### src/rtl/test_led_pkg.sv
// Shared types and defaults for the board-test status LED block.
// Holds the code-burst FSM state type, default timing constants and a
// counter-width helper used to size every tick/phase/burst counter.

package test_led_pkg;

    // Error-code burst sequencer states
    typedef enum logic [1:0] {
        C_GAP = 2'd0,
        C_ON  = 2'd1,
        C_OFF = 2'd2
    } code_state_e;

    // Default geometry and timing (ticks unless noted)
    localparam int N_CH_DEF      = 4;
    localparam int CODE_W_DEF    = 3;
    localparam int TICK_DIV_DEF  = 250000;   // clock cycles per tick: 100 Hz at 25 MHz
    localparam int DEB_TICKS_DEF = 2;
    localparam int FAST_HALF_DEF = 4;
    localparam int MID_HALF_DEF  = 25;
    localparam int SLOW_HALF_DEF = 50;
    localparam int CODE_ON_DEF   = 20;
    localparam int CODE_OFF_DEF  = 20;
    localparam int CODE_GAP_DEF  = 100;

    // Bits needed for a counter that holds 0..n-1 (never less than one bit)
    function automatic int cnt_w(input int n);
        return (n <= 2) ? 1 : $clog2(n);
    endfunction

endpackage

### src/rtl/key_debounce.sv
// Purpose: synchronise one raw active-low key, debounce it on base ticks,
//          and pulse once per debounced press.
// Latency: 2 cycles of synchroniser, then DEB_TICKS stable ticks to flip.
// Backpressure: none; free-running, consumes the tick strobe only.
//
// Ports:
//   clk    - core clock
//   rst    - synchronous active-high reset
//   tick   - one-cycle base tick strobe
//   key_n  - raw active-low key, asynchronous to clk
//   level  - debounced state, 1 = pressed
//   press  - one-cycle pulse in the cycle level rises

module key_debounce
    import test_led_pkg::*;
#(
    parameter int DEB_TICKS = DEB_TICKS_DEF
) (
    input  logic clk,
    input  logic rst,
    input  logic tick,
    input  logic key_n,
    output logic level,
    output logic press
);

    localparam int DW = cnt_w(DEB_TICKS);
    // Counter reaching DEB_TICKS after increment == counter at DEB_TICKS-1 now
    localparam logic [DW-1:0] DEB_LAST = DW'(DEB_TICKS - 1);

    logic [1:0]    sync;
    logic          raw_pressed;
    logic [DW-1:0] stable_cnt;

    assign raw_pressed = ~sync[1];

    always_ff @(posedge clk) begin
        if (rst) begin
            // Synchroniser comes out of reset reading "released"
            sync       <= 2'b11;
            stable_cnt <= '0;
            level      <= 1'b0;
            press      <= 1'b0;
        end else begin
            sync  <= {sync[0], key_n};
            press <= 1'b0;
            if (tick) begin
                if (raw_pressed == level) begin
                    stable_cnt <= '0;
                end else if (stable_cnt == DEB_LAST) begin
                    stable_cnt <= '0;
                    level      <= ~level;
                    // Only a 0->1 transition is a press
                    press      <= ~level;
                end else begin
                    stable_cnt <= stable_cnt + DW'(1);
                end
            end
        end
    end

endmodule

### config.mk
export PLATFORM = ihp-sg13g2
export DESIGN_NAME = key_debounce
export DESIGN_NICKNAME = d
export VERILOG_FILES = /design/src/rtl/test_led_pkg.sv /design/src/rtl/key_debounce.sv
export SDC_FILE = /design/constraint.sdc
export NUM_CORES = 1
export LEC_CHECK = 0
export BUFFER_PORTS_ARGS = -buffer_cell sg13g2_buf_2
export CAP_MARGIN = 20
export CORE_AREA = 20 20 83 86
export DETAILED_ROUTE_END_ITERATION = 6
export DIE_AREA = 0 0 103 106
export PLACE_DENSITY_LB_ADDON = 0.08
export SETUP_SLACK_MARGIN = 0.3
export SLEW_MARGIN = 10
export SYNTH_ARGS = -nofsm -noshare
export SYNTH_HDL_FRONTEND = slang
export SYNTH_SLANG_ARGS = --single-unit
### constraint.sdc
create_clock -name clk -period 0.8 [get_ports clk]
set_input_delay 0.12 -clock clk [delete_from_list [all_inputs] [get_ports clk]]
set_output_delay 0.12 -clock clk [all_outputs]
set_load 0.02 [all_outputs]
==> results.yml <==
final_layout:
  final_net_count: 37
  final_util: 0.134
  area_growth_pct: 39.0
  nFillCells: 286
  multi_input_area_um2: 111
  register_area_um2: 250
  design_area_um2: 504
  diodes: 0
  drive_above_1_share: 0.375
timing:
  worst_slew_pin_slew_ns: 0.0964
  rsz0062_at_grt: "true"
  setup_violations: 0
  setup_tns_ns: 0
  drv_fanout: 0
  fin_crit_ns: 0.573
  fin_hold_ws_ns: 0.124
  slew_headroom: 0.962
  post-route-period-util: 0.716
  final-hold-violation-count: 0
  skew_ns: 0.00578
  slew_viol_final: 0
  fmax_mhz: 1750
clock_tree:
  cts_tree: "done"
  cts_inserted_buffers: 3
  clock-sinks: 5
  clk_path_buf_depth: 2
  ctsHoldBuffers: 0
  root_buffer: "buf_2"
  worstSkewPairLatency_ns: 0.14
  path_clk_slew_ns: 0.04
  htree_levels: 1
critical_path:
  arrival_ns: 0.59
  crit_fanout: 2
  cp_slowest_cell: "dfrbpq_2"
  cp-start-kind: "register"
  crit_chain: "xnor2_1, nand3b_1, a21oi_1"
  max_stage_delay_ns: 0.19
  crit_type: "reg -> reg"
  crit_family: "flip-flops"
  cp-end-kind: "register"
  cp.required_ns: 0.82
  path_buf_inv: 0
grt:
  grt-ovfl-total: 0
  grt_max_degree: 6
  track_usage: 0.00992
  antenna_found_initial: 0
  grt_pass1_wl_um: 993
  grt_pass1_vias: 171
floorplan:
  fp.dieW_um: 103
  ios: 6
  die_h_um: 106
  start_util: 0.0962
  dieArea_um2: 10900
  rows: 16
  taps: 0
  core_area_um2: 3770
drt:
  via_count: 141
  routedLengthmetal2_um: 286
  first_pass_iters: 2
  drc: 0
  wl_metal3_um: 319
  wl_metal4_um: 0
  drt_wl_total_um: 606
  avgRoutedWirePerCell_um: 18.9
  routed_via_density: 4.41
  ant_nets: 0
  drt_iter0_markers: 14
placed_design:
  place_congestion: 0.480
  io_buffers: 5
  placed_area_um2: 441
synth:
  yosysWarnings: 1
  yosysSeqAreaShare: 0.675
  yosysUniqueCellTypes: 10
  syn_area_um2: 363
  ys_seq_elements: 5
  avgSynthCellArea_um2: 21.3
  synthCells: 17
power_and_ir_drop:
  power.leakage_nw: 205
  power_frac_comb: 0.034
  clkPwrFrac: 0.284
  p_sw_frac: 0.149
  ir_drop_v: 0.0127
  p_int_uw: 422
  p_sw_uw: 74.2
  power_uw: 497
  power.density_nw_per_um2: 985
  power_frac_seq: 0.681
worst_hold_path:
  min_path_type: "in -> reg"
run:
  maxCapViolCount: 0
outcome:
  status: "finished clean"
==> sequential cells by signal, indices dropped and copies added, names as in the netlist <==
name        count
level           1
press           1
stable_cnt      1
sync            2
==> layout make-up <==
cell class                      instances  area share
Sequential cell                         5       0.496
Multi-Input combinational cell         11       0.219
Timing Repair Buffer                    7       0.147
Tie cell                                5      0.0719
Clock buffer                            3      0.0540
Clock inverter                          1      0.0108
==> power by group through the flow <==
stage	clock (mW)	sequential (mW)	combinational, mW
final	0.141	0.338	0.0171
after global routing	0.158	0.338	0.0194
after CTS	0.147	0.338	0.0169
after detailed placement	0	0.341	0.0157
after global placement	0	0.341	0.0156
after floorplan	0	0.341	0.00735
==> cell usage in the layout, fill, tap and decap left out <==
cell type	instances
buf_8	1
dfrbpq_1	2
buf_2	7
buf_1	2
dfrbpq_2	3
nand2_2	1
nand3b_1	1
nor4_1	1
or2_1	3
inv_1	1
a21oi_1	2
nand2_1	1
nand2b_1	1
xnor2_1	1
tiehi	5
==> kinds of logic after synthesis <==
group	share of synthesized area
simple gates	0.215
flops	0.675
compound gates	0.0500
xor+xnor	0.0400
other cells	0.0200
==> final timing paths <==
check | startpoint | end | slack, ns | cells after the start
worst max-delay path | sync[1]$_SDFF_PP1_ | stable_cnt$_SDFFE_PP0P_ | 0.23 | 3
worst min-delay path | rst | level$_SDFFE_PP0P_ | 0.12 | 2
worst max register to register | sync[1]$_SDFF_PP1_ | stable_cnt$_SDFFE_PP0P_ | 0.23 | 3
worst min register to register | sync[0]$_SDFF_PP1_ | sync[1]$_SDFF_PP1_ | 0.29 | 1
==> Yosys cell counts (all sizes together) <==
library cell	n	area share
nand2b	1	0.025
nand3b	1	0.035
or2	3	0.075
a21oi	2	0.050
dfrbpq	5	0.67
xnor2	1	0.040
nor4	1	0.030
tiehi	1	0.020
nand2	2	0.050
==> routing by layer <==
metal / up-vias / global-route usage / part of all wire
Metal5: - / 0 / 0
Metal4: 0 / 0 / 0
Metal3: 0 / 0.0214 / 0.53
Metal2: 57 / 0.0175 / 0.47
Metal1: 84 / - / -
==> through the flow <==
step                setup slack [ns]  cells
global placement               0.220     26
global route                   0.162     32
floorplan                      0.229     21
finish                         0.227     32
CTS                            0.223     32
detailed placement             0.229     26
==> timing repair <==
action | in CTS | in global routing
setup buffers | 2 | 0
gates resized for setup | 1 | 1
endpoints found under the setup margin | 4 | 5
pin swaps | 1 | 1
No activity file was read; power rests on OpenSTA's default activity.
